<file path="config.mk">
export PLATFORM = ihp-sg13g2
export DESIGN_NAME = memwb_pipe_stage
export DESIGN_NICKNAME = d
export VERILOG_FILES = /design/src/rtl/memwb_pipe_stage.sv
export SDC_FILE = /design/constraint.sdc
export NUM_CORES = 1
export LEC_CHECK = 0
export BUFFER_PORTS_ARGS = -buffer_cell sg13g2_buf_2
export CORE_UTILIZATION = 40
export DETAILED_ROUTE_END_ITERATION = 6
export GPL_TIMING_DRIVEN = 0
export PLACE_DENSITY_LB_ADDON = 0.2
export SETUP_SLACK_MARGIN = 0.02
export SLEW_MARGIN = 30
export SYNTH_ARGS = -nofsm -noshare
export SYNTH_HDL_FRONTEND = slang
export SYNTH_SLANG_ARGS = --single-unit
</file>
<file path="constraint.sdc">
create_clock -name clk -period 1.6 [get_ports clk]
set_input_delay 0.32 -clock clk [delete_from_list [all_inputs] [get_ports clk]]
set_output_delay 0.32 -clock clk [all_outputs]
set_load 0.005 [all_outputs]
</file>
<file path="src/rtl/memwb_pipe_stage.sv">
// MEM/WB pipeline register built as a two-entry skid buffer with registered in_ready.
// Optional stall/flush performance counters are enabled by defining MEMWB_PIPE_PERF_EN.
module memwb_pipe_stage #(
    parameter int DATA_W = 32,
    parameter int REG_W  = 5,
    parameter int CNT_W  = 16
) (
    input  logic              clk,
    input  logic              rst,
    input  logic              in_valid,
    output logic              in_ready,
    input  logic [DATA_W-1:0] in_read_data,
    input  logic [DATA_W-1:0] in_alu_out,
    input  logic [REG_W-1:0]  in_write_reg,
    input  logic              in_memtoreg,
    input  logic              in_wr_en,
    input  logic              flush,
    output logic              out_valid,
    input  logic              out_ready,
    output logic [DATA_W-1:0] out_read_data,
    output logic [DATA_W-1:0] out_alu_out,
    output logic [DATA_W-1:0] out_wb_data,
    output logic [REG_W-1:0]  out_write_reg,
    output logic              out_memtoreg,
    output logic              out_wr_en
`ifdef MEMWB_PIPE_PERF_EN
    ,
    output logic [CNT_W-1:0]  stall_cnt,
    output logic [CNT_W-1:0]  flush_cnt
`endif
);

    typedef struct packed {
        logic [DATA_W-1:0] read_data;
        logic [DATA_W-1:0] alu_out;
        logic [REG_W-1:0]  write_reg;
        logic              memtoreg;
        logic              wr_en;
    } entry_t;

    typedef enum logic [1:0] {
        EMPTY = 2'd0,
        ONE   = 2'd1,
        TWO   = 2'd2
    } state_t;

    state_t state, state_next;
    entry_t main_entry, skid_entry, in_entry;
    logic   in_xfer, out_xfer;
    logic   main_from_in, main_from_skid, skid_from_in;

    assign in_entry = '{read_data: in_read_data, alu_out: in_alu_out,
                        write_reg: in_write_reg, memtoreg: in_memtoreg,
                        wr_en: in_wr_en};

    assign out_valid = (state != EMPTY);
    assign in_xfer   = in_valid & in_ready;
    assign out_xfer  = out_valid & out_ready;

    always_comb begin
        state_next     = state;
        main_from_in   = 1'b0;
        main_from_skid = 1'b0;
        skid_from_in   = 1'b0;
        unique case (state)
            EMPTY: begin
                if (in_xfer) begin
                    state_next   = ONE;
                    main_from_in = 1'b1;
                end
            end
            ONE: begin
                if (in_xfer && out_xfer) begin
                    main_from_in = 1'b1;
                end else if (in_xfer) begin
                    state_next   = TWO;
                    skid_from_in = 1'b1;
                end else if (out_xfer) begin
                    state_next = EMPTY;
                end
            end
            TWO: begin
                if (out_xfer) begin
                    state_next     = ONE;
                    main_from_skid = 1'b1;
                end
            end
            default: state_next = EMPTY;
        endcase
        // Flush wins over any transfer; the held data is simply orphaned.
        if (flush) begin
            state_next = EMPTY;
        end
    end

    always_ff @(posedge clk) begin
        if (rst) begin
            state    <= EMPTY;
            in_ready <= 1'b1;
        end else begin
            state    <= state_next;
            in_ready <= (state_next != TWO);
        end
    end

    // Payload registers carry no reset; validity lives entirely in state.
    always_ff @(posedge clk) begin
        if (main_from_in) begin
            main_entry <= in_entry;
        end else if (main_from_skid) begin
            main_entry <= skid_entry;
        end
        if (skid_from_in) begin
            skid_entry <= in_entry;
        end
    end

    assign out_read_data = main_entry.read_data;
    assign out_alu_out   = main_entry.alu_out;
    assign out_write_reg = main_entry.write_reg;
    assign out_memtoreg  = main_entry.memtoreg;
    assign out_wb_data   = main_entry.memtoreg ? main_entry.read_data : main_entry.alu_out;
    assign out_wr_en     = out_valid & main_entry.wr_en;

`ifdef MEMWB_PIPE_PERF_EN
    function automatic logic [CNT_W-1:0] sat_inc(input logic [CNT_W-1:0] value);
        return (&value) ? value : value + 1'b1;
    endfunction

    always_ff @(posedge clk) begin
        if (rst) begin
            stall_cnt <= '0;
            flush_cnt <= '0;
        end else begin
            if (out_valid && !out_ready) begin
                stall_cnt <= sat_inc(stall_cnt);
            end
            if (flush) begin
                flush_cnt <= sat_inc(flush_cnt);
            end
        end
    end
`endif

endmodule

</file>
Yosys cells after proc, flatten, opt, wreduce, memory -nomap -nowiden
Index checks and enable logic that the tools add are counted.

Div/mod/pow operators: 0. Reduce and logical (&&, ||, !) cells: 4. Eq/ne operators: 3. Multipliers: 0. Muxes and demuxes: 17. $add $sub $neg: 0. $lt $le $gt $ge: 0. Bitwise operators: 3. Shift operators: 0.

Operators with widths (number): $mux 71 (2); $mux 32 (1); $mux 2 (6); $mux 1 (6); $pmux 2 s3 (1); $reduce_bool 2->1 (2); $and 1x1->1 (3); $eq 2x1->1 const B (1); $eq 2x2->1 const B (1); $logic_not 2->1 (1); $ne 2x2->1 const B (1); $pmux 1 s2 (1); $logic_and 1x1->1 (1).

Bits in read-only memories: 0. Bits in registers: 145. Latch bits: 0. Output and inout bits: 105. Input bits: 76. Memories kept: 0. Memory bits (writable): 0.

Depth between registers and ports, before layout
Gate-level depths: netlist of the first run.

Word-level depth: 8. Depth in mapped cells: 7.

Worst setup path before layout of the first run
No wires, ideal clock.

Path type: input -> register. Start: input in_valid. End: register skid_entry[10] in the netlist's numbering. Path buffers: 2. Slack: 527 ps. Data required time: 1478 ps. Arrival: 951 ps. Stages: 5. Setup time: 122 ps. Cells stage by stage: nand3b_1 > nor3_2 > buf_8 > buf_16 > mux2_1.

Word-level cells in the longest chain between the ends: 4.

RTL lines: start: declaration (line 10) `input logic in_valid,`; $and 1x1->1 * (line 57) `assign in_xfer = in_valid & in_ready;`; $mux 1 / $logic_and 1x1->1 (equally long branches) (line 75, 73); $mux 1 * (line 73) `if (in_xfer && out_xfer) begin`; $mux 1 * (line 65) `unique case (state)`; end signal: assignment (line 114) `skid_entry <= in_entry;`; end: declaration (line 48) `entry_t main_entry, skid_entry, in_entry;`.

Mark *: on every way between the ends. The rest lies on a longest branch, timed or not. A chain may end at the register's enable or synchronous reset.

Worst setup path in the final report of the first run
Start: register main_entry, in the netlist out_memtoreg. End: output out_wb_data[10].

Word-level cells in the longest chain between the ends: 1.

RTL lines: start: declaration (line 48); start signal: assignment (line 109) `main_entry <= in_entry;`; start signal: assignment (line 111) `main_entry <= skid_entry;`; $mux 32 (line 122) `assign out_wb_data = main_entry.memtoreg ? main_entry.read_data : main_entry.alu_out;`; end: declaration (line 22) `output logic [DATA_W-1:0] out_wb_data,`.

No other way between the ends.

==> impl_metrics.env, run 1 <==
export IMPL_register_area_share_after_synthesis=0.547
export IMPL_cts_num_sinks=145
export IMPL_critical_path_peak_fanout=8
export IMPL_final_period_util=0.936
export IMPL_initial_antenna_violation_count=0
export IMPL_fmax_ghz=0.668
export IMPL_dp_final_hpwl_mm=23.3
export IMPL_wl_metal3_mm=13.8
export IMPL_yosys_warnings=1
export IMPL_yosys_top_cells_count="dfrbpq_1, mux2_1, nand2_1"
export IMPL_synthMostInstantiatedCell="dfrbpq_1"
export IMPL_crit_required_ns=1.28
export IMPL_place_area_sq_mm=0.0160
export IMPL_regToRegSetupSlack_ns=0.14
export IMPL_dpl_worst_slack_ns=-0.490
export IMPL_largest_net_degree_at_the_start_of_global_routing=17
export IMPL_max_cap_viol_count=0
export IMPL_clock_tree_htree_level_count=5
export IMPL_cp_arrival_ns=1.18
export IMPL_layout_drive_gt1_share=0.261
export IMPL_initialDrtViolationCount=214
export IMPL_transition_time_of_the_tightest_slew_check_pin_ns=0.253
export IMPL_cts_hold_buffers=0
export IMPL_cts_max_path_buffers=3
export IMPL_ports=181
export IMPL_core_area_sq_mm=0.0319
export IMPL_post_synth_instance_area_sq_mm=0.0130
export IMPL_worst_setup_path_start_kind="flop"
export IMPL_finalWorstPathRequiredPeriod_ns=1.50
export IMPL_stdcell_area_sq_mm=0.0176
export IMPL_yosys_cell_types_count=20
export IMPL_finalSetupViolations=0
export IMPL_detail_routed_net_length_per_standard_cell_um=27.4
export IMPL_min_delay_path_depth=3
export IMPL_r2r_end="skid_entry[1]$_DFFE_PP_"
export IMPL_fanout_violations=1
export IMPL_antenna_diode_count=0
export IMPL_nNetsFinal=1160
export IMPL_floorplan_die_height_um=215
export IMPL_power_density_mw_per_mm2=659
export IMPL_wl_metal4_um=430
export IMPL_report_final_hold_viol_count=0
export IMPL_num_tap_cells=0
export IMPL_reg2reg_from="state[1]$_SDFF_PP0_"
export IMPL_syn_mean_instance_area_sq_um=19.4
export IMPL_die_w_um=215
export IMPL_grt_remaining_overflow=0
export IMPL_insertion_delay_ns=0.37
export IMPL_max_slew_margin_rel=0.899
export IMPL_synth_largest_area_cell="dfrbpq_1"
export IMPL_worst_clock_skew_ns=0.00607
export IMPL_worstHoldEndpoint="out_alu_out[16]$_DFFE_PP_"
export IMPL_run_status="finished, violations left"
export IMPL_cp_end_kind="output pin"
export IMPL_finalSetupTns_ns=0
export IMPL_placement_io_buffers=180
export IMPL_cp_slowest_stage_delay_ns=0.20
export IMPL_final_max_slew_viol_count=0
export IMPL_worstSetupPathType="flop to output pin"
export IMPL_reg_with_most_ffs="skid_entry"
export IMPL_synth_mux_area_fraction=0.145
export IMPL_num_rows=47
export IMPL_cts_clk_slew_worst_paths_ns=0.03
export IMPL_start_util=0.407
export IMPL_finish_utilization=0.553
export IMPL_post_synth_main_area_contributors="dfrbpq_1, mux2_1, a21oi_1"
export IMPL_synthSimpleGateAreaFrac=0.0998
export IMPL_detailroute_via_count=5586
export IMPL_cts_root_buffer="buf_8"
export IMPL_finalWirelength_mm=30.1
export IMPL_postRouteAntennaNets=0
export IMPL_violations="fanout limit"
export IMPL_postLayoutSetupSlackWorst_ns=0.103
export IMPL_synth_comb_area_leader="multiplexers"
export IMPL_timing_hold_worst_start="in_alu_out[16]"
export IMPL_postSynthCellCount=668
export IMPL_cts_buffers_inserted=49
export IMPL_synth_seq_cells=145
export IMPL_total_leakage_power_nw=1030
export IMPL_synthFlopType="dfrbpq_1"
export IMPL_layout_area_overhead_vs_synth_pct=35.9
export IMPL_holdCritPathClass="input port to flop"
export IMPL_rsz0062_at_grt="false"
export IMPL_power_total_w=0.0116
export IMPL_clock_tree_from_tritoncts="done"
export IMPL_synth_xor_area_frac=0
export IMPL_grt_use_total=0.0864
export IMPL_final_replace_weighted_congestion=0.539
export IMPL_grt_first_pass_wirelength_mm=44.0
export IMPL_drt_pre_antenna_iters=4
export IMPL_largest_reg_flops=71
export IMPL_critPathSlowestCell="dfrbpq_1"
export IMPL_wl_metal2_mm=15.8
export IMPL_r2r_cells=7
export IMPL_synth_top_cell_area_share=0.547
export IMPL_viasPerCell=5.09
export IMPL_drc_violation_count_after_routing=0
export IMPL_total_die_area_sq_mm=0.0463
export IMPL_synth_compound_area_frac=0.101
export IMPL_first_global_vias=6058
export IMPL_vdd_ir_drop_worst_mv=11.0
export IMPL_worstPathCellList="buf_8 > buf_2 > buf_8 > mux2_1 > buf_2"
## report_power, final
| group | internal (W) | switching (W) |
|---|---|---|
| registers | 0.00574 | 0.000257 |
| clock network | 0.00299 | 0.00133 |
| logic | 0.000789 | 0.000510 |
## layout by cell type, fill, tap and decap left out, types with 2 or more instances in the layout
master	count
mux2_1	104
nand2_1	74
tiehi	145
buf_2	203
dfrbpq_1	145
buf_16	23
a21oi_1	72
o21ai_1	72
buf_1	99
nand3b_1	2
and2_1	72
buf_8	48
inv_1	19
nor2b_1	4
buf_4	10
## critical path: cells and delay by family (launching register included)
family / cells / cell delay (ns)
multiplexers: 1 / 0.18
flip-flops: 1 / 0.20
buffers and inverters: 4 / 0.43
## repair_timing
action	4_1_cts	5_1_grt
resized for setup	18	7
endpoints found under the setup margin	130	74
pin swaps	0	0
setup buffers	0	1
## metrics by stage
stage               instances  hold slack, ns
finish                   1097           0.117
global route             1097          0.0934
CTS                      1096          0.0921
global placement          992           0.310
floorplan                 812           0.300
detailed placement       1032           0.312
## worst max path at each step
stage | to | from | cells past startpoint
3_5_place_dp | skid_entry[15]$_DFFE_PP_ | in_valid | 8
4_1_cts | out_wb_data[20] | out_memtoreg$_DFFE_PP_ | 5
6_report | out_wb_data[10] | out_memtoreg$_DFFE_PP_ | 5
5_1_grt | out_wb_data[30] | out_memtoreg$_DFFE_PP_ | 5
2_1_floorplan | skid_entry[10]$_DFFE_PP_ | in_valid | 5
3_3_place_gp | out_wb_data[20] | out_memtoreg$_DFFE_PP_ | 4
## cell type report
cell class | count | area [sq um]
Inverter | 4 | 21.8
Fill cell | 1738 | 14300
Clock inverter | 15 | 81.6
Multi-Input combinational cell | 405 | 4500
Buffer | 113 | 1380
Clock buffer | 49 | 1500
Timing Repair Buffer | 221 | 2000
Sequential cell | 145 | 7100
Tie cell | 145 | 1050
## cells by family after synthesis
family | Yosys count
flops | 145
simple gates | 156
compound gates | 145
other cells | 1
mux | 104
buf+inv | 117
## per-layer routing
metal,track usage,part of all wire,up-vias
Metal5,0,0.00060,-
Metal4,0.00152,0.014,4
Metal1,-,-,3018
Metal2,0.206,0.52,2504
Metal3,0.144,0.46,60
No activity file was read; power rests on OpenSTA's default activity.
==> run 2, diff against run 1 <==
==> constraint.sdc (replaced) <==
create_clock -name clk -period 1.6 [get_ports clk]
set_input_delay 0.08 -clock clk [delete_from_list [all_inputs] [get_ports clk]]
set_output_delay 0.08 -clock clk [all_outputs]
set_load 0.005 [all_outputs]
==> run 2 against run 1 <==
  * First-iteration DRC count grew 23%
  * Design area grew 6.4%
  * Die area is the same
  * Wire length grew 2.9%
  * Critical endpoint is now skid_entry[1]$_DFFE_PP_
  * Clock skew grew 0.00054 ns
  * The flow still finishes with violations (fanout limit)
  * Critical path depth grew 2
  * Largest power group unchanged
  * Largest cell class unchanged
  * Flip-flop and latch count is the same
==> impl_metrics.env, run 2 (same netlist as run 1, synthesis figures left out) <==
export IMPL_worstSetupPathType="flop to flop"
export IMPL_start_util=0.407
export IMPL_grt_first_pass_wirelength_mm=45.9
export IMPL_rsz0062_at_grt="false"
export IMPL_cp_slowest_stage_delay_ns=0.23
export IMPL_nNetsFinal=1233
export IMPL_crit_required_ns=1.85
export IMPL_postLayoutSetupSlackWorst_ns=0.143
export IMPL_final_period_util=0.911
export IMPL_commonest_cells_after_routing_fill_and_taps_aside="buf_2, dfrbpq_1, tiehi"
export IMPL_r2r_end="skid_entry[1]$_DFFE_PP_"
export IMPL_drt_pre_antenna_iters=4
export IMPL_finalSetupViolations=0
export IMPL_multi_input_comb_area_sq_mm=0.00450
export IMPL_cp_arrival_ns=1.71
export IMPL_worstPathCellList="nand3b_1 > nor3_2 > buf_8 > buf_4 > buf_16 > buf_1 > mux2_1"
export IMPL_dp_final_hpwl_mm=23.3
export IMPL_total_die_area_sq_mm=0.0463
export IMPL_largest_reg_flops=71
export IMPL_worstHoldEndpoint="state[1]$_SDFF_PP0_"
export IMPL_cp_end_kind="flop"
export IMPL_num_tap_cells=0
export IMPL_layout_area_overhead_vs_synth_pct=44.6
export IMPL_cts_buffers_inserted=49
export IMPL_transition_time_of_the_tightest_slew_check_pin_ns=0.258
export IMPL_cts_root_buffer="buf_8"
export IMPL_min_delay_path_depth=4
export IMPL_viasPerCell=4.98
export IMPL_fanout_violations=1
export IMPL_critPathSlowestCell="buf_1"
export IMPL_reg2reg_from="state[1]$_SDFF_PP0_"
export IMPL_drc_violation_count_after_routing=0
export IMPL_finalWorstPathRequiredPeriod_ns=1.46
export IMPL_run_status="finished, violations left"
export IMPL_critical_path_peak_fanout=8
export IMPL_num_fill_cells=1633
export IMPL_clock_tree_htree_level_count=5
export IMPL_violations="fanout limit"
export IMPL_grt_remaining_overflow=0
export IMPL_crit_family="buffers and inverters"
export IMPL_leading_cell_type_in_the_layout_fill_and_taps_excluded="buf_2"
export IMPL_r2r_cells=7
export IMPL_stdcell_area_sq_mm=0.0188
export IMPL_power_density_mw_per_mm2=624
export IMPL_cts_num_sinks=145
export IMPL_vdd_ir_drop_worst_mv=11.0
export IMPL_cts_clk_slew_worst_paths_ns=0.02
export IMPL_clock_tree_from_tritoncts="done"
export IMPL_report_final_hold_viol_count=0
export IMPL_worst_clock_skew_ns=0.00661
export IMPL_total_leakage_power_nw=988
export IMPL_holdCritPathClass="input port to flop"
export IMPL_seqCellArea_sq_mm=0.00710
export IMPL_detail_routed_net_length_per_standard_cell_um=26.4
export IMPL_floorplan_die_height_um=215
export IMPL_critical_path_n_buffers_inverters=4
export IMPL_ports=181
export IMPL_regToRegSetupSlack_ns=0.14
export IMPL_finalWirelength_mm=30.9
export IMPL_postRouteAntennaNets=0
export IMPL_die_w_um=215
export IMPL_num_rows=47
export IMPL_max_slew_margin_rel=0.897
export IMPL_first_global_vias=6384
export IMPL_initialDrtViolationCount=263
export IMPL_place_inst=1032
export IMPL_initial_antenna_violation_count=0
export IMPL_detailroute_via_count=5822
export IMPL_insertion_delay_ns=0.37
export IMPL_timing_hold_worst_start="out_ready"
export IMPL_cts_max_path_buffers=3
export IMPL_reg_with_most_ffs="skid_entry"
export IMPL_core_area_sq_mm=0.0319
export IMPL_finalSetupTns_ns=0
export IMPL_stdcell_count=1170
export IMPL_final_max_slew_viol_count=0
export IMPL_finish_utilization=0.589
export IMPL_antenna_diode_count=0
export IMPL_grt_use_total=0.0892
export IMPL_layout_drive_gt1_share=0.242
export IMPL_final_replace_weighted_congestion=0.539
export IMPL_worst_setup_path_start_kind="flop"
export IMPL_place_area_sq_mm=0.0160
export IMPL_largest_net_degree_at_the_start_of_global_routing=17
export IMPL_fmax_ghz=0.686
export IMPL_dpl_worst_slack_ns=-0.317
export IMPL_placement_io_buffers=180
export IMPL_max_cap_viol_count=0
[run 2: routing by layer]
| layer | share of wire | wire length [um] | global-route usage | up-vias |
|---|---|---|---|---|
| Metal5 | 0.00013 | 4 | 0 | - |
| Metal4 | 0.011 | 346 | 0.00152 | 2 |
| Metal3 | 0.45 | 13900 | 0.145 | 53 |
| Metal2 | 0.54 | 16700 | 0.217 | 2604 |
| Metal1 | - | - | - | 3163 |
[run 2: worst min-delay path, stage by stage]
cell	delay, ns
buf_2	0.09
inv_1	0.05
a21oi_1	0.10
nor2b_1	0.04
[run 2: worst max path at each step]
| stage | startpoint | cells past startpoint | slack [ns] | end |
|---|---|---|---|---|
| after floorplan | state[1]$_SDFF_PP0_ | 5 | 0.64 | skid_entry[10]$_DFFE_PP_ |
| after global routing | state[1]$_SDFF_PP0_ | 9 | 0.02 | out_alu_out[25]$_DFFE_PP_ |
| after CTS | out_memtoreg$_DFFE_PP_ | 5 | 0.07 | out_wb_data[10] |
| final | state[1]$_SDFF_PP0_ | 7 | 0.14 | skid_entry[1]$_DFFE_PP_ |
| after global placement | out_memtoreg$_DFFE_PP_ | 4 | 0.39 | out_wb_data[20] |
| after detailed placement | state[1]$_SDFF_PP0_ | 7 | -0.32 | skid_entry[15]$_DFFE_PP_ |
[run 2: report_power, final]
part	switching [W]	internal [W]	total, W
combinational	0.000531	0.000867	0.00140
clock	0.00133	0.00299	0.00432
sequential	0.000260	0.00574	0.00600
total	0.00212	0.00960	0.0117
[run 2: timing repair]
item | in CTS | in global routing
setup buffers | 0 | 1
resized for setup | 8 | 7
hold buffers | 73 | 0
endpoints found under the hold margin | 145 | 0
endpoints found under the setup margin | 124 | 55
[run 2: layout make-up]
| type | instances | share of cell area |
|---|---|---|
| repair buffers | 294 | 0.168 |
| clock inverters | 15 | 0.00435 |
| tie cells | 145 | 0.0561 |
| inverters | 4 | 0.00116 |
| multi-input cells | 405 | 0.240 |
| plain buffers | 113 | 0.0720 |
| flip-flops and latches | 145 | 0.378 |
| clock buffers | 49 | 0.0801 |
[run 2: stage by stage]
| step | power (W) | hold WS (ns) |
|---|---|---|
| after CTS | 0.0118 | 0.0108 |
| after floorplan | 0.00673 | 0.176 |
| after global routing | 0.0121 | 0.0350 |
| final | 0.0117 | 0.0309 |
| after detailed placement | 0.00732 | 0.251 |
| after global placement | 0.00726 | 0.249 |
==> run 3, diff against run 2 <==
- ABC_AREA: not set -> 1
==> run 3 against run 2 <==
  * The run still ends with fanout limit unresolved
  * Cell count increased by 19%
  * Worst setup slack improved by 0.040 ns
  * Worst hold slack improved by 0.028 ns
  * Register-to-register slack improved by 0.04 ns
  * Clock-buffer cell count unchanged
  * Synthesized area increased by 5.6%
  * Sequential power decreased by 2%
  * Die area increased by 4.7%
  * Power decreased by 2.6%
  * Core utilization decreased by 0.55 points
  * Largest power group unchanged
==> impl_metrics.env, run 3 <==
export IMPL_postRouteAntennaNets=0
export IMPL_total_die_area_sq_mm=0.0485
export IMPL_run_status="finished, violations left"
export IMPL_yosys_cell_types_count=22
export IMPL_total_leakage_power_nw=1020
export IMPL_report_final_hold_viol_count=0
export IMPL_cts_clk_slew_worst_paths_ns=0.03
export IMPL_max_cap_viol_count=0
export IMPL_crit_required_ns=1.83
export IMPL_detail_routed_net_length_per_standard_cell_um=22.6
export IMPL_placement_io_buffers=180
export IMPL_power_density_mw_per_mm2=584
export IMPL_final_period_util=0.886
export IMPL_clock_tree_from_tritoncts="done"
export IMPL_synthFlopType="dfrbpq_1"
export IMPL_postCtsSetupRepairBufs=0
export IMPL_worstSetupPathType="flop to flop"
export IMPL_cts_max_path_buffers=3
export IMPL_fanout_violations=1
export IMPL_critical_path_peak_fanout=8
export IMPL_largest_net_degree_at_the_start_of_global_routing=17
export IMPL_yosys_warnings=1
export IMPL_synth_seq_cells=145
export IMPL_finalWirelength_mm=31.5
export IMPL_antenna_diode_count=0
export IMPL_cts_num_sinks=145
export IMPL_fmax_ghz=0.706
export IMPL_num_rows=48
export IMPL_critical_path_top_cell_by_count="buf_1"
export IMPL_ports=181
export IMPL_violations="fanout limit"
export IMPL_wl_metal4_um=714
export IMPL_post_synth_main_area_contributors="dfrbpq_1, nand2_1, nor2b_1"
export IMPL_die_w_um=220
export IMPL_final_replace_weighted_congestion=0.537
export IMPL_wl_metal2_mm=16.4
export IMPL_leading_cell_type_in_the_layout_fill_and_taps_excluded="nand2_1"
export IMPL_dp_final_hpwl_mm=24.5
export IMPL_clock_tree_htree_level_count=5
export IMPL_initialDrtViolationCount=205
export IMPL_worst_setup_path_start_kind="flop"
export IMPL_drc_violation_count_after_routing=0
export IMPL_finalSetupTns_ns=0
export IMPL_layout_drive_gt1_share=0.211
export IMPL_reg_with_most_ffs="skid_entry"
export IMPL_vdd_ir_drop_worst_mv=8.93
export IMPL_num_tap_cells=0
export IMPL_rsz0062_at_grt="false"
export IMPL_finalSetupViolations=0
export IMPL_drt_pre_antenna_iters=4
export IMPL_synth_largest_area_cell="dfrbpq_1"
export IMPL_holdCritPathClass="input port to flop"
export IMPL_syn_mean_instance_area_sq_um=15.5
export IMPL_post_synth_instance_area_sq_mm=0.0137
export IMPL_synth_top_cell_area_share=0.518
export IMPL_first_global_vias=7254
export IMPL_grt_remaining_overflow=0
export IMPL_postSynthCellCount=887
export IMPL_worstPathCellList="nand2_2 > nor2_2 > nand2_1 > buf_4 > buf_16 > buf_1 > buf_8 > buf_1 > o21ai_1"
export IMPL_register_area_share_after_synthesis=0.518
export IMPL_detailroute_via_count=6532
export IMPL_cts_buffers_inserted=49
export IMPL_initial_antenna_violation_count=0
export IMPL_yosys_top_cells_count="nand2_1, dfrbpq_1, nor2b_1"
export IMPL_transition_time_of_the_tightest_slew_check_pin_ns=0.304
export IMPL_cts_root_buffer="buf_8"
export IMPL_grt_use_total=0.0881
export IMPL_commonest_cells_after_routing_fill_and_taps_aside="nand2_1, buf_2, dfrbpq_1, tiehi, nor2b_1"
export IMPL_core_area_sq_mm=0.0335
export IMPL_layout_area_overhead_vs_synth_pct=42.6
export IMPL_grt_first_pass_wirelength_mm=48.5
export IMPL_holdWs_ns=0.0585
export IMPL_worst_clock_skew_ns=0.00345
export IMPL_start_util=0.409
export IMPL_finalWorstPathRequiredPeriod_ns=1.42
export IMPL_largest_reg_flops=71
export IMPL_critPathSlowestCell="dfrbpq_1"
export IMPL_floorplan_die_height_um=220
export IMPL_insertion_delay_ns=0.37
export IMPL_wl_metal3_mm=14.5
export IMPL_max_slew_margin_rel=0.879
export IMPL_cp_slowest_stage_delay_ns=0.22
export IMPL_synthMostInstantiatedCell="nand2_1"
export IMPL_final_max_slew_viol_count=0
export IMPL_viasPerCell=4.67
export IMPL_cp_arrival_ns=1.64
export IMPL_nNetsFinal=1461
export IMPL_cp_end_kind="flop"
run 3: cell types whose count changed after synthesis, moves of 6 or more:
cell and delta:
nand2_1 +142, nor2b_1 +140, a21oi_1 -72, mux2_1 -72, nand3_1 +72, and2_1 -71, inv_1 +68, buf_4 +8
buf_16 -6
run 3: path summary, 6_finish.rpt:
check / startpoint / end / slack (ns) / depth (start not counted)
setup / recovery: state[0]$_SDFF_PP0_ / skid_entry[47]$_DFFE_PP_ / 0.18 / 9
hold / removal: in_valid / state[0]$_SDFF_PP0_ / 0.06 / 5
setup reg to reg: state[0]$_SDFF_PP0_ / skid_entry[47]$_DFFE_PP_ / 0.18 / 9
hold reg to reg: skid_entry[61]$_DFFE_PP_ / skid_entry[61]$_DFFE_PP_ / 0.29 / 2
run 3: final cells by class:
| cell class | instances | area, sq um |
|---|---|---|
| fillers | 1864 | 14000 |
| plain buffers | 120 | 1320 |
| multi-input cells | 545 | 4860 |
| clock inverters | 15 | 81.6 |
| tie cells | 145 | 1050 |
| clock buffers | 49 | 1500 |
| flip-flops and latches | 145 | 7100 |
| inverters | 76 | 428 |
| repair buffers | 303 | 3210 |
run 3: cell families (layout without fill, tap and decap cells):
| family | Yosys count | count (layout) | share of synthesized area |
|---|---|---|---|
| simple gates | 442 | 442 | 0.265 |
| buf+inv | 196 | 563 | 0.127 |
| flops | 145 | 145 | 0.518 |
| compound gates | 71 | 71 | 0.0470 |
| mux | 32 | 32 | 0.0423 |
| other cells | 1 | 145 | 0.000529 |
run 3: timing repair:
action                     in CTS  in global routing
hold endpoints to repair      144                  0
gates resized for setup         3                  4
setup endpoints to repair      24                 64
hold buffers                   74                  0
run 3: report_power, final:
| part | internal (W) | switching [W] |
|---|---|---|
| Combinational | 0.000713 | 0.000545 |
| Sequential | 0.00565 | 0.000222 |
| Clock | 0.00299 | 0.00130 |
run 3: worst max-delay path, delay by kind of cell (launching register included):
kind | cells | cell delay, ns
flip-flops | 1 | 0.22
buffers and inverters | 5 | 0.73
AND/OR/NAND/NOR | 3 | 0.19
AO/OA/AOI/OAI | 1 | 0.14
run 3: per-stage QoR:
stage | setup WS [ns] | instances | area (sq um) | power (W) | utilization
after floorplan | 0.782 | 1031 | 14800 | 0.00651 | -
after global placement | 0.528 | 1211 | 16400 | 0.00699 | 0.489
after detailed placement | 0.0203 | 1260 | 16700 | 0.00705 | 0.499
after CTS | 0.0203 | 1398 | 19500 | 0.0115 | 0.583
after global routing | 0.0338 | 1398 | 19600 | 0.0119 | 0.583
final | 0.183 | 1398 | 19600 | 0.0114 | 0.583
run 3: per-layer routing:
layer   vias up  share of wire  global-route usage
Metal1     3682              -                   -
Metal2     2802           0.52               0.209
Metal3       48           0.46               0.148
Metal4        0          0.023            0.000725
Metal5        -              0                   0
